### config.mk
export PLATFORM = ihp-sg13g2
export DESIGN_NAME = lcd_byte_sequencer_flat
export DESIGN_NICKNAME = d
export VERILOG_FILES = /design/src/rtl/lcd_byte_sequencer_pkg.sv /design/src/rtl/lcd_byte_sequencer_if.sv /design/src/rtl/lcd_byte_sequencer_timer.sv /design/src/rtl/lcd_byte_sequencer.sv /design/src/flat_wrapper.sv
export SDC_FILE = /design/constraint.sdc
export NUM_CORES = 1
export LEC_CHECK = 0
export BUFFER_PORTS_ARGS = -buffer_cell sg13g2_buf_4
export CORE_ASPECT_RATIO = 1.4
export CORE_UTILIZATION = 40
export DETAILED_ROUTE_END_ITERATION = 7
export SLEW_MARGIN = 30
export SYNTH_ARGS = -nofsm -noshare
export SYNTH_HDL_FRONTEND = slang
export SYNTH_SLANG_ARGS = --single-unit
### constraint.sdc
create_clock -name i_clk -period 4.6 [get_ports i_clk]
set_clock_uncertainty 0.15 [all_clocks]
set_input_delay 0.92 -clock i_clk [delete_from_list [all_inputs] [get_ports i_clk]]
set_output_delay 0.92 -clock i_clk [all_outputs]
set_load 0.02 [all_outputs]
### src/rtl/lcd_byte_sequencer_pkg.sv
// Shared types and constants for the LCD byte sequencer: FSM states, the
// 4-bit init sequence, init command bytes and microsecond-to-cycle conversion.
package lcd_byte_sequencer_pkg;

    typedef enum logic [2:0] {
        S_PWR_WAIT,
        S_INIT_NIB,
        S_INIT_GAP,
        S_IDLE,
        S_HI,
        S_HI_WAIT,
        S_LO,
        S_LO_WAIT
    } lcd_seq_state_t;

    localparam logic [3:0] INIT_NIBS  [4] = '{4'h3, 4'h3, 4'h3, 4'h2};
    localparam logic [7:0] INIT_BYTES [4] = '{8'h28, 8'h0C, 8'h01, 8'h06};

    localparam logic [7:0] LCD_CMD_CLEAR = 8'h01;
    localparam logic [7:0] LCD_CMD_HOME  = 8'h02;
    localparam logic [7:0] LCD_CMD_DDRAM = 8'h80;

    // ceil(clk_hz * us / 1e6), computed in 64 bits so MHz clocks with
    // multi-millisecond waits do not overflow; never returns 0.
    function automatic int unsigned us_to_cycles(input int unsigned clk_hz,
                                                 input int unsigned us);
        longint unsigned prod;
        int unsigned     cyc;
        prod = 64'(clk_hz) * 64'(us);
        cyc  = 32'((prod + 64'd999_999) / 64'd1_000_000);
        return (cyc == 0) ? 1 : cyc;
    endfunction

endpackage

### src/rtl/lcd_byte_sequencer_if.sv
// Byte-side and nibble-side handshake bundle of the LCD byte sequencer.
interface lcd_byte_sequencer_if;
    logic [7:0] i_byte;
    logic       i_byte_rs;
    logic       i_byte_valid;
    logic       o_byte_ready;
    logic [3:0] o_nib_data;
    logic       o_nib_rs;
    logic       o_nib_valid;
    logic       i_nib_ready;
    logic       o_init_done;

    modport slave (
        input  i_byte, i_byte_rs, i_byte_valid, i_nib_ready,
        output o_byte_ready, o_nib_data, o_nib_rs, o_nib_valid, o_init_done
    );

    modport master (
        output i_byte, i_byte_rs, i_byte_valid, i_nib_ready,
        input  o_byte_ready, o_nib_data, o_nib_rs, o_nib_valid, o_init_done
    );
endinterface

### src/rtl/lcd_byte_sequencer_timer.sv
// Cycle delay timer: counts while i_start is held, pulses o_done on the
// i_cycles-th counted cycle and is back at zero whenever i_start is low.
module lcd_delay_timer #(
    parameter int unsigned WIDTH = 16
) (
    input  logic             i_clk,
    input  logic             i_rst_n,
    input  logic             i_start,
    input  logic [WIDTH-1:0] i_cycles,
    output logic             o_done
);

    logic [WIDTH-1:0] cnt_q, cnt_d;

    assign o_done = i_start && (cnt_q == i_cycles - WIDTH'(1));

    always_comb begin
        cnt_d = '0;
        if (i_start && !o_done) cnt_d = cnt_q + WIDTH'(1);
    end

    always_ff @(posedge i_clk or negedge i_rst_n) begin
        if (!i_rst_n) cnt_q <= '0;
        else          cnt_q <= cnt_d;
    end

endmodule

### src/rtl/lcd_byte_sequencer.sv
// Runs the HD44780 4-bit power-on init, then splits upstream bytes into
// high/low nibbles over a valid/ready handshake to the nibble interface.
module lcd_byte_sequencer
    import lcd_byte_sequencer_pkg::*;
#(
    parameter int unsigned CLK_HZ        = 27_000_000,
    parameter int unsigned POWERUP_US    = 40_000,
    parameter int unsigned INIT_WAIT1_US = 4_100,
    parameter int unsigned INIT_WAIT2_US = 100
) (
    input  logic                 i_clk,
    input  logic                 i_rst_n,
    lcd_byte_sequencer_if.slave  bus
);

    localparam int unsigned PWR_CYC   = us_to_cycles(CLK_HZ, POWERUP_US);
    localparam int unsigned WAIT1_CYC = us_to_cycles(CLK_HZ, INIT_WAIT1_US);
    localparam int unsigned WAIT2_CYC = us_to_cycles(CLK_HZ, INIT_WAIT2_US);
    localparam int unsigned MAX_A     = (PWR_CYC > WAIT1_CYC) ? PWR_CYC : WAIT1_CYC;
    localparam int unsigned MAX_CYC   = (MAX_A > WAIT2_CYC) ? MAX_A : WAIT2_CYC;
    localparam int unsigned CW        = $clog2(MAX_CYC + 1);

    lcd_seq_state_t state_q, state_d;
    logic [1:0]     step_q, step_d;
    logic [1:0]     ibyte_q, ibyte_d;
    logic [7:0]     byte_q, byte_d;
    logic           brs_q, brs_d;
    logic [3:0]     nib_data_q, nib_data_d;
    logic           nib_rs_q, nib_rs_d;
    logic           init_done_q, init_done_d;
    logic           gap_run_q, gap_run_d;

    logic           timer_run;
    logic [CW-1:0]  timer_cycles;
    logic           timer_done;
    logic           nib_valid;
    logic [7:0]     next_init_byte;

    assign nib_valid      = (state_q == S_INIT_NIB) || (state_q == S_HI) || (state_q == S_LO);
    assign next_init_byte = INIT_BYTES[ibyte_q + 2'd1];

    // The init gap only starts counting once the downstream reports idle,
    // and keeps counting from then on even if ready toggles.
    assign timer_run    = (state_q == S_PWR_WAIT) ||
                          ((state_q == S_INIT_GAP) && (gap_run_q || bus.i_nib_ready));
    assign timer_cycles = (state_q == S_PWR_WAIT) ? CW'(PWR_CYC)   :
                          (step_q == 2'd0)        ? CW'(WAIT1_CYC) : CW'(WAIT2_CYC);

    lcd_delay_timer #(.WIDTH(CW)) u_timer (
        .i_clk    (i_clk),
        .i_rst_n  (i_rst_n),
        .i_start  (timer_run),
        .i_cycles (timer_cycles),
        .o_done   (timer_done)
    );

    always_comb begin
        state_d     = state_q;
        step_d      = step_q;
        ibyte_d     = ibyte_q;
        byte_d      = byte_q;
        brs_d       = brs_q;
        nib_data_d  = nib_data_q;
        nib_rs_d    = nib_rs_q;
        init_done_d = init_done_q;
        gap_run_d   = 1'b0;

        case (state_q)
            S_PWR_WAIT: begin
                if (timer_done) begin
                    state_d    = S_INIT_NIB;
                    step_d     = 2'd0;
                    nib_data_d = INIT_NIBS[0];
                    nib_rs_d   = 1'b0;
                end
            end
            S_INIT_NIB: begin
                if (bus.i_nib_ready) state_d = S_INIT_GAP;
            end
            S_INIT_GAP: begin
                gap_run_d = timer_run && !timer_done;
                if (timer_done) begin
                    if (step_q == 2'd3) begin
                        state_d    = S_HI;
                        ibyte_d    = 2'd0;
                        byte_d     = INIT_BYTES[0];
                        brs_d      = 1'b0;
                        nib_data_d = INIT_BYTES[0][7:4];
                        nib_rs_d   = 1'b0;
                    end else begin
                        state_d    = S_INIT_NIB;
                        step_d     = step_q + 2'd1;
                        nib_data_d = INIT_NIBS[step_q + 2'd1];
                    end
                end
            end
            S_IDLE: begin
                if (bus.i_byte_valid) begin
                    state_d    = S_HI;
                    byte_d     = bus.i_byte;
                    brs_d      = bus.i_byte_rs;
                    nib_data_d = bus.i_byte[7:4];
                    nib_rs_d   = bus.i_byte_rs;
                end
            end
            S_HI: begin
                if (bus.i_nib_ready) state_d = S_HI_WAIT;
            end
            S_HI_WAIT: begin
                if (bus.i_nib_ready) begin
                    state_d    = S_LO;
                    nib_data_d = byte_q[3:0];
                    nib_rs_d   = brs_q;
                end
            end
            S_LO: begin
                if (bus.i_nib_ready) state_d = S_LO_WAIT;
            end
            S_LO_WAIT: begin
                if (bus.i_nib_ready) begin
                    state_d = S_IDLE;
                    if (!init_done_q) begin
                        if (ibyte_q == 2'd3) begin
                            init_done_d = 1'b1;
                        end else begin
                            state_d    = S_HI;
                            ibyte_d    = ibyte_q + 2'd1;
                            byte_d     = next_init_byte;
                            brs_d      = 1'b0;
                            nib_data_d = next_init_byte[7:4];
                            nib_rs_d   = 1'b0;
                        end
                    end
                end
            end
        endcase
    end

    always_ff @(posedge i_clk or negedge i_rst_n) begin
        if (!i_rst_n) begin
            state_q     <= S_PWR_WAIT;
            step_q      <= '0;
            ibyte_q     <= '0;
            byte_q      <= '0;
            brs_q       <= 1'b0;
            nib_data_q  <= '0;
            nib_rs_q    <= 1'b0;
            init_done_q <= 1'b0;
            gap_run_q   <= 1'b0;
        end else begin
            state_q     <= state_d;
            step_q      <= step_d;
            ibyte_q     <= ibyte_d;
            byte_q      <= byte_d;
            brs_q       <= brs_d;
            nib_data_q  <= nib_data_d;
            nib_rs_q    <= nib_rs_d;
            init_done_q <= init_done_d;
            gap_run_q   <= gap_run_d;
        end
    end

    assign bus.o_nib_valid  = nib_valid;
    assign bus.o_nib_data   = nib_data_q;
    assign bus.o_nib_rs     = nib_rs_q;
    assign bus.o_byte_ready = (state_q == S_IDLE);
    assign bus.o_init_done  = init_done_q;

endmodule
### src/flat_wrapper.sv
// flat-port wrapper written by rule: the top's interface ports become plain ports
module lcd_byte_sequencer_flat import lcd_byte_sequencer_pkg::*;
#(
    parameter int unsigned CLK_HZ        = 27_000_000,
    parameter int unsigned POWERUP_US    = 40_000,
    parameter int unsigned INIT_WAIT1_US = 4_100,
    parameter int unsigned INIT_WAIT2_US = 100
)
  (i_clk, i_rst_n, bus_i_byte, bus_i_byte_rs, bus_i_byte_valid, bus_i_nib_ready, bus_o_byte_ready, bus_o_nib_data, bus_o_nib_rs, bus_o_nib_valid, bus_o_init_done);
  lcd_byte_sequencer_if bus_i ();
  input  logic i_clk;
  input  logic i_rst_n;
  input wire logic [$bits(bus_i.i_byte)-1:0] bus_i_byte;
  input wire logic [$bits(bus_i.i_byte_rs)-1:0] bus_i_byte_rs;
  input wire logic [$bits(bus_i.i_byte_valid)-1:0] bus_i_byte_valid;
  input wire logic [$bits(bus_i.i_nib_ready)-1:0] bus_i_nib_ready;
  output wire logic [$bits(bus_i.o_byte_ready)-1:0] bus_o_byte_ready;
  output wire logic [$bits(bus_i.o_nib_data)-1:0] bus_o_nib_data;
  output wire logic [$bits(bus_i.o_nib_rs)-1:0] bus_o_nib_rs;
  output wire logic [$bits(bus_i.o_nib_valid)-1:0] bus_o_nib_valid;
  output wire logic [$bits(bus_i.o_init_done)-1:0] bus_o_init_done;
  assign bus_i.i_byte = bus_i_byte;
  assign bus_i.i_byte_rs = bus_i_byte_rs;
  assign bus_i.i_byte_valid = bus_i_byte_valid;
  assign bus_i.i_nib_ready = bus_i_nib_ready;
  assign bus_o_byte_ready = bus_i.o_byte_ready;
  assign bus_o_nib_data = bus_i.o_nib_data;
  assign bus_o_nib_rs = bus_i.o_nib_rs;
  assign bus_o_nib_valid = bus_i.o_nib_valid;
  assign bus_o_init_done = bus_i.o_init_done;
  lcd_byte_sequencer #(.CLK_HZ(CLK_HZ), .POWERUP_US(POWERUP_US), .INIT_WAIT1_US(INIT_WAIT1_US), .INIT_WAIT2_US(INIT_WAIT2_US)) u_core (.i_clk(i_clk), .i_rst_n(i_rst_n), .bus(bus_i));
endmodule
==> results of run 1 <==
==> layout make-up <==
class,count,area [um^2]
fill,612,5460
multi-input combinational,196,1980
sequential,40,1960
timing repair buffer,38,421
clock buffer,9,131
inverter,11,59.9
==> cells by family (layout without fill, tap and decap cells) <==
family / after synthesis / after routing / synth area share, %
AOI/OAI and AO/OA: 45 / 45 / 11.2
xor gates and xnor gates: 21 / 21 / 7.39
buffers and inverters: 23 / 58 / 4.36
muxes: 9 / 9 / 3.96
DFF: 40 / 40 / 47.5
and+or+nand+nor: 121 / 121 / 25.6
==> flip-flops by register name, indices dropped and copies added (netlist names) <==
| signal | count |
|---|---|
| u_core.brs_q | 1 |
| u_core.bus.o_init_done | 1 |
| u_core.bus.o_nib_data | 4 |
| u_core.bus.o_nib_rs | 1 |
| u_core.byte_q | 4 |
| u_core.gap_run_q | 1 |
| u_core.ibyte_q | 2 |
| u_core.state_q | 3 |
| u_core.step_q | 2 |
| u_core.u_timer.cnt_q | 21 |
==> synthesized netlist by cell type <==
library cell and count:
buf_8 1, or2_1 4, nor4_2 1, a21oi_1 14
and3_1 3, nor2_1 37, mux2_1 9, inv_1 11
buf_4 1, nand2b_1 6, o21ai_1 13, nor2b_1 1
nand3_1 15, a21o_1 7, xnor2_1 6, dfrbpq_1 40
nor4_1 2, buf_2 5, nand3b_1 3, xor2_1 15
nand2_2 1, nand4_1 8, nor3_2 1, and3_2 1
a22oi_1 9, a221oi_1 2, or4_1 1, and2_1 5
buf_1 5, nand2_1 25, nor3_1 7
==> power groups by stage <==
| stage | Combinational (mW) | Clock (mW) | Sequential (mW) |
|---|---|---|---|
| 2_1_floorplan | 0.214 | 0 | 0.573 |
| 3_3_place_gp | 0.304 | 0 | 0.577 |
| 3_5_place_dp | 0.304 | 0 | 0.579 |
| 4_1_cts | 0.306 | 0.153 | 0.573 |
| 5_1_grt | 0.337 | 0.166 | 0.579 |
| 6_report | 0.306 | 0.145 | 0.572 |
==> through the flow <==
step / hold WS [ns] / cell area [um^2] / total power [mW] / util [%] / setup WS, ns
finish: 0.144 / 4560 / 1.02 / 45.5 / 2.25
CTS: 0.150 / 4560 / 1.03 / 45.5 / 2.29
global route: 0.174 / 4560 / 1.08 / 45.5 / 2.20
floorplan: 0.142 / 4120 / 0.787 / - / 2.65
global placement: 0.133 / 4430 / 0.882 / 44.2 / 2.14
detailed placement: 0.137 / 4430 / 0.883 / 44.2 / 2.06
==> metal layers <==
layer   track usage [%]  up-vias  wire length [um]
Metal1                -      995                 -
Metal2             16.0      822              4150
Metal3             7.59       71              2720
Metal4           0.0986        0               440
Metal5                0        -                 0
==> placed cells by master (no fill, tap or decap), types with 2 or more instances in the layout <==
cell type	synthesis	layout
a21o_1	7	7
a21oi_1	14	14
a221oi_1	2	2
a22oi_1	9	9
and2_1	5	5
and3_1	3	3
buf_1	5	18
buf_4	1	29
dfrbpq_1	40	40
inv_1	11	11
mux2_1	9	9
nand2_1	25	25
nand2b_1	6	6
nand3_1	15	15
nand3b_1	3	3
nand4_1	8	8
nor2_1	37	37
nor3_1	7	7
nor4_1	2	2
o21ai_1	13	13
or2_1	4	4
xnor2_1	6	6
xor2_1	15	15
==> worst min path at each step <==
stage,start,end,slack (ns),depth (start not counted)
after floorplan,u_core.u_timer.cnt_q[0],u_core.u_timer.cnt_q[0],0.14,1
after global placement,u_core.bus.o_nib_data[1],u_core.bus.o_nib_data[1],0.13,2
after detailed placement,u_core.bus.o_nib_data[1],u_core.bus.o_nib_data[1],0.14,2
after CTS,u_core.bus.o_nib_data[1],u_core.bus.o_nib_data[1],0.15,2
after global routing,u_core.bus.o_nib_data[1],u_core.bus.o_nib_data[1],0.17,2
final,u_core.bus.o_nib_data[1],u_core.bus.o_nib_data[1],0.14,2
==> worst max-delay path: stages <==
cell and delay [ns]:
buf_4 0.09, nor2_1 0.05, a21oi_1 0.12, nand4_1 0.11
a221oi_1 0.29, buf_1 0.26, o21ai_1 0.26, mux2_1 0.19
==> summary.md, run 1 <==
| Metric | Value |
|---|---|
| Status | `finished clean` |
| Warnings from Yosys | `1` |
| Power density cells | `225 nW/um^2` |
| Sequential group share of total power | `55.9%` |
| Tap cells | `0` |
| N_diodes | `0` |
| Top cells by area, synth | `dfrbpq_1 (48%), nor2_1 (6.5%), xor2_1 (5.3%)` |
| Worst Hold Class | `flip-flop to flip-flop` |
| Max-fanout violation count | `0` |
| Max FO, Critical Path | `8` |
| H-Tree Depth | `3` |
| Post-DR wirelength/cell | `24.9 um` |
| CTS root buffer | `buf_4` |
| Clock sinks | `40` |
| Grt total ovfl | `0` |
| Synth Register Bits | `40` |
| Tcrit/Tclk final | `51.0%` |
| CTS tree | `built` |
| Area share of the largest cell type after synthesis | `47.5%` |
| Worst skew pair latency | `0.22 ns` |
| Worst setup path end | `u_core.byte_q[3]` |
| Layout Cells excl Fill | `294` |
| CTS resizes | `0` |
| Routed Antenna Nets | `0` |
| RSZ-0062 raised after global routing | `false` |
| Area of the die | `18700 um^2` |
| Vias in the first global route | `1876` |
| Register area share after synthesis | `47.5%` |
| Final Hold Violating Endpoints | `0` |
| DR pass1 iterations | `4` |
| Die H | `155 um` |
| Clock Path Buffers | `2` |
| Critical path startpoint | `bus_i_nib_ready` |
| Synth Cell Area | `4120 um^2` |
| Global Route Usage Sum | `5.71%` |
| Synth Net Count | `272` |
| Post-Syn Area per Cell | `15.9 um^2` |
| Tmin final | `2.35 ns` |
| Synth unique cells | `31` |
| R2R setup slack | `2.57 ns` |
| # setup viols final | `0` |
| Tightest Pin Transition | `0.403 ns` |
| Post-CTS Setup Repair Bufs | `0` |
| Initial core utilization | `41.2%` |
| Maximum VDD drop | `2820 uV` |
| Worst EP arrival | `2.30 ns` |
| Site Rows | `31` |
| CP required | `4.55 ns` |
| Leak | `359 nW` |
| Switching Fraction | `28.1%` |
| Global-route wire length before repair | `11800 um` |
| Slew Limit Fails | `0` |
| Comb power frac | `29.9%` |
| Gp weighted congestion | `0.506` |
| Area leader, netlist | `dfrbpq_1` |
| Int Pwr | `0.735 mW` |
| Vias | `1888` |
| Largest net degree at the start of global routing | `9` |
| Clock power share | `14.2%` |
| TritonCTS Buffers | `9` |
| Initial antenna violation count | `0` |
| Initial DRC count | `113` |
| Area grow syn2layout | `10.5%` |
| Reg-to-reg startpoint | `u_core.state_q[2]` |
| Share of layout cells above drive strength 1 | `11.2%` |
| I/O pins | `21` |
| Post-CTS Hold Buffers | `0` |
| CORE AREA | `10000 um^2` |
| Remaining DRCs | `0` |
| Worst R2R End | `u_core.byte_q[3]` |
| Setup TNS Final | `0 ns` |
| Mapped Cells | `259` |
| Fmax achieved | `426 MHz` |
| WL final | `7310 um` |
| DP HPWL | `5690 um` |
| Total Nets Final | `309` |
| I/O Buffers | `20` |
| CTS clock-pin slew for the worst setup and hold paths | `0.04 ns` |
| Crit Path Class | `input pin to flip-flop` |
| Max-Cap Viols | `0` |
| Inst Count DP | `285` |
| Crit path launch type | `input pin` |
| Worst Setup End Kind | `flip-flop` |
| Reg2reg path depth | `7` |
| Vias per std cell | `6.42` |
| Slew Limit Headroom | `83.9%` |
| Die width | `121 um` |
| P_sw | `0.288 mW` |
Power figures use the tool's default switching activity.
==> run 2: changes to the inputs <==
--- a/config.mk
+++ b/config.mk
@@ -5,6 +5,7 @@
 export SDC_FILE = /design/constraint.sdc
 export NUM_CORES = 1
 export LEC_CHECK = 0
+export ABC_AREA = 1
 export BUFFER_PORTS_ARGS = -buffer_cell sg13g2_buf_4
 export CORE_ASPECT_RATIO = 1.4
 export CORE_UTILIZATION = 40
==> constraint.sdc (replaced) <==
create_clock -name i_clk -period 2.1 [get_ports i_clk]
set_clock_uncertainty 0.15 [all_clocks]
set_input_delay 0.42 -clock i_clk [delete_from_list [all_inputs] [get_ports i_clk]]
set_output_delay 0.42 -clock i_clk [all_outputs]
set_load 0.02 [all_outputs]
==> run 2 against run 1 <==
- flip-flop and latch count is the same
- critical path depth increased by 3
- sequential share of layout area is 1.9 points higher
- core utilization is 1.1 points higher
- design area shrank 4.1%
- synthesized cell count rose by 2.3%
- largest cell class is now flip-flops and latches
==> summary.md, run 2 <==
| Metric | Value |
|---|---|
| # setup viols final | `0 (unchanged)` |
| RSZ-0062 raised after global routing | `false` |
| Comb power frac | `29.1% (-0.8 points)` |
| Layout fillers | `584 (-4.6%)` |
| Warnings from Yosys | `1 (unchanged)` |
| Register area share after synthesis | `50.9% (+3.4 points)` |
| Global Route Usage Sum | `5.79% (+0.089 points)` |
| Initial antenna violation count | `0 (unchanged)` |
| Vias in the first global route | `1902 (+1.4%)` |
| WL final | `6980 um (-4.5%)` |
| Setup TNS Final | `0 ns (unchanged)` |
| Initial core utilization | `41.1% (-0.049 points)` |
| Reg-to-reg startpoint | `u_core.u_timer.cnt_q[0]` |
| Worst Hold Class | `flip-flop to flip-flop` |
| Fmax achieved | `525 MHz` |
| DR WL Metal3 | `2890 um (+6.3%)` |
| Crit path launch type | `flip-flop` |
| Sequential group share of total power | `56.8% (+0.9 points)` |
| R2R setup slack | `0.20 ns (-2.37 ns)` |
| Tmin final | `1.90 ns` |
| Commonest non-fill, non-tap cells in the layout | `nor2_1 (52), dfrbpq_1 (40), inv_1 (34), nand2_1 (29), buf_4 (29)` |
| CP top delay family | `simple AND/OR/NAND/NOR gates` |
| Max-Cap Viols | `0 (unchanged)` |
| CP required | `2.06 ns (-2.49 ns)` |
| Dominant synthesized flop cell | `dfrbpq_1` |
| Worst EP arrival | `1.86 ns (-0.44 ns)` |
| I/O pins | `21 (unchanged)` |
| Reg with most FFs | `u_core.u_timer.cnt_q` |
| Vias per std cell | `6.20 (-3.5%)` |
| Area of the die | `17800 um^2 (-4.9%)` |
| Clock power share | `14.1% (about the same)` |
| Status | `finished clean` |
| Final Hold Violating Endpoints | `0 (unchanged)` |
| Grt total ovfl | `0 (unchanged)` |
| Power density cells | `519 nW/um^2 (+130%)` |
| Share of layout cells above drive strength 1 | `12.7% (+1.5 points)` |
| CTS tree | `built` |
| Worst skew pair latency | `0.23 ns (about the same)` |
| Clock sinks | `40 (unchanged)` |
| TritonCTS Buffers | `9 (unchanged)` |
| Tightest Pin Transition | `0.270 ns (-0.134 ns)` |
| Compound-cell area share of the yosys netlist | `10.2% (-1.0 points)` |
| DR pass1 iterations | `4 (unchanged)` |
| Crit path buf inv count | `0 (-2)` |
| Area grow syn2layout | `13.4%` |
| CTS root buffer | `buf_4` |
| Largest family of logic cells by synthesized area | `simple AND/OR/NAND/NOR gates` |
| FF/Latch Area | `1960 um^2 (unchanged)` |
| N_diodes | `0 (unchanged)` |
| Max reg flops | `21 (unchanged)` |
| Max-fanout violation count | `0 (unchanged)` |
| Gp weighted congestion | `0.445 (-12%)` |
| Remaining DRCs | `0 (unchanged)` |
| CTS clock-pin slew for the worst setup and hold paths | `0.04 ns (about the same)` |
| Clock Path Buffers | `2 (unchanged)` |
| P_sw | `0.632 mW (+120%)` |
| Final Util | `46.6% (+1.1 points)` |
| Site Rows | `30 (-3.2%)` |
| Max FO, Critical Path | `5 (-3)` |
| Leak | `325 nW (-9.3%)` |
| Most frequent CP cell | `nor3_2` |
| Tcrit/Tclk final | `90.6%` |
| Tap cells | `0 (unchanged)` |
| Synth Register Bits | `40 (unchanged)` |
| Mapped Cells | `265 (+2.3%)` |
| Area leader, netlist | `dfrbpq_1` |
| Largest net degree at the start of global routing | `9 (unchanged)` |
| Routed Antenna Nets | `0 (unchanged)` |
| Wl on Metal2 | `3840 um (-7.5%)` |
| Endpoint, Worst Hold | `u_core.u_timer.cnt_q[0]` |
| Slew Limit Headroom | `89.2% (+5.3 points)` |
| WHS Path Cells | `1 (-1)` |
| Slew Limit Fails | `0 (unchanged)` |
| Worst Setup End Kind | `flip-flop` |
| Die width | `118 um (-2.4%)` |
| WL Metal4 | `246 um (-44%)` |
| Post-DR wirelength/cell | `22.7 um (-8.6%)` |
| Synth unique cells | `24 (-23%)` |
| Cell with the most instances after synthesis | `nor2_1` |
| Post-synth top cells | `nor2_1 (52), dfrbpq_1 (40), inv_1 (34)` |
| Total Nets Final | `322 (+4.2%)` |
| Vias | `1903 (+0.79%)` |
| Fraction of synthesized cell area in xor and xnor cells | `0% (-7.4 points)` |
| Critical-path top delay cell | `dfrbpq_1` |
| Die H | `151 um (-2.6%)` |
| Int Pwr | `1.63 mW (+120%)` |
| Most common cell after layout, fill and taps aside | `nor2_1` |
| Design Power | `2.27 mW (+120%)` |
| CTS resizes | `0 (unchanged)` |
| Switching Fraction | `27.9% (-0.24 points)` |
| Multiplexer share of the synthesized area | `1.41% (-2.5 points)` |
| Crit Path Class | `flip-flop to flip-flop` |
| H-Tree Depth | `3 (unchanged)` |
| Area share of the largest cell type after synthesis | `50.9% (+3.4 points)` |
| I/O Buffers | `20 (unchanged)` |
| Top cells by area, synth | `dfrbpq_1 (51%), nor2_1 (9.8%), nor3_1 (6.1%)` |
| Worst R2R End | `u_core.u_timer.cnt_q[20]` |
| DP HPWL | `5510 um (-3.1%)` |
| Post-Syn Area per Cell | `14.5 um^2 (-8.7%)` |
| Initial DRC count | `100 (-12%)` |
| Footprint of the multi-input gates | `1680 um^2 (-15%)` |
| CORE AREA | `9360 um^2 (-6.5%)` |
| Post-CTS Hold Buffers | `0 (unchanged)` |
| Global-route wire length before repair | `11200 um (-4.5%)` |
| Synth Net Count | `278 (+2.2%)` |
| Critical Path, Cell by Cell | `nand2_2 -> nor3_2 -> nand4_1 -> nor3_2 -> nand4_1 -> nor3_2 -> nand3_1 -> nor3_2 -> nand2_2 -> nand2_2 -> nor2b_2` |
| Synth Cell Area | `3850 um^2 (-6.6%)` |
| Maximum VDD drop | `3860 uV (+37%)` |
| CP peak stage delay | `0.21 ns (-0.08 ns)` |
| Reg2reg path depth | `11 (+4)` |
| HP Start | `u_core.u_timer.cnt_q[0]` |
| Simple-Gate Fraction of Synth Area | `32.1% (+6.5 points)` |
-- run 2: cell count changes after synthesis, moves of 5 or more --
cell / before / now
a21o_1: 7 / 1
nor3_1: 7 / 26
and2_1: 5 / 0
mux2_1: 9 / 3
inv_1: 11 / 34
nor2_1: 37 / 52
xnor2_1: 6 / 0
nand3_1: 15 / 9
xor2_1: 15 / 0
-- run 2: layout make-up --
type	instances	area share (%)
Sequential cell	40	44.9
Multi-Input combinational cell	188	38.6
Clock buffer	9	2.99
Inverter	34	4.24
Timing Repair Buffer	36	9.35
-- run 2: logic make-up (layout without fill, tap and decap cells) --
family | after synthesis | count (layout)
buf+inv | 37 | 79
flops | 40 | 40
compound gates | 41 | 41
simple gates | 144 | 144
mux | 3 | 3
-- run 2: metrics by stage --
step           cell area, um^2  hold slack, ns  cells  worst slack (ns)
2_1_floorplan             3850           0.108    265             0.332
3_3_place_gp              4230           0.117    297             0.258
3_5_place_dp              4230           0.130    297             0.215
4_1_cts                   4360           0.145    306             0.187
5_1_grt                   4370           0.170    307           0.00782
6_report                  4370           0.140    307             0.197
-- run 2: power groups by stage --
stage / combinational, mW / clock [mW] / sequential (mW)
2_1_floorplan: 0.410 / 0 / 1.30
3_3_place_gp: 0.657 / 0 / 1.30
3_5_place_dp: 0.660 / 0 / 1.30
4_1_cts: 0.663 / 0.329 / 1.29
5_1_grt: 0.746 / 0.361 / 1.30
6_report: 0.660 / 0.319 / 1.29
-- run 2: how the worst max path moves through the flow --
stage / startpoint / end / slack (ns) / depth (start not counted)
after floorplan: u_core.u_timer.cnt_q[0] / u_core.u_timer.cnt_q[20] / 0.33 / 11
after global placement: u_core.u_timer.cnt_q[2] / u_core.u_timer.cnt_q[20] / 0.26 / 11
after detailed placement: u_core.u_timer.cnt_q[0] / u_core.u_timer.cnt_q[20] / 0.22 / 11
after CTS: u_core.u_timer.cnt_q[0] / u_core.u_timer.cnt_q[20] / 0.19 / 11
after global routing: u_core.u_timer.cnt_q[0] / u_core.u_timer.cnt_q[20] / 0.008 / 11
final: u_core.u_timer.cnt_q[0] / u_core.u_timer.cnt_q[20] / 0.20 / 11
-- run 2: timing repair --
action / 4_1_cts / 5_1_grt
setup buffers: 0 / 1
endpoints found under the setup margin: 0 / 1
hold endpoints to repair: 0 / 0
-- run 2: routing by layer --
layer   global-route usage, %  share of wire, %  vias to the layer above
Metal3                   8.27                41                       31
Metal2                   15.8                55                      865
Metal1                      -                 -                     1007
Metal4                  0.193               3.5                        0
Metal5                      0                 0                        -
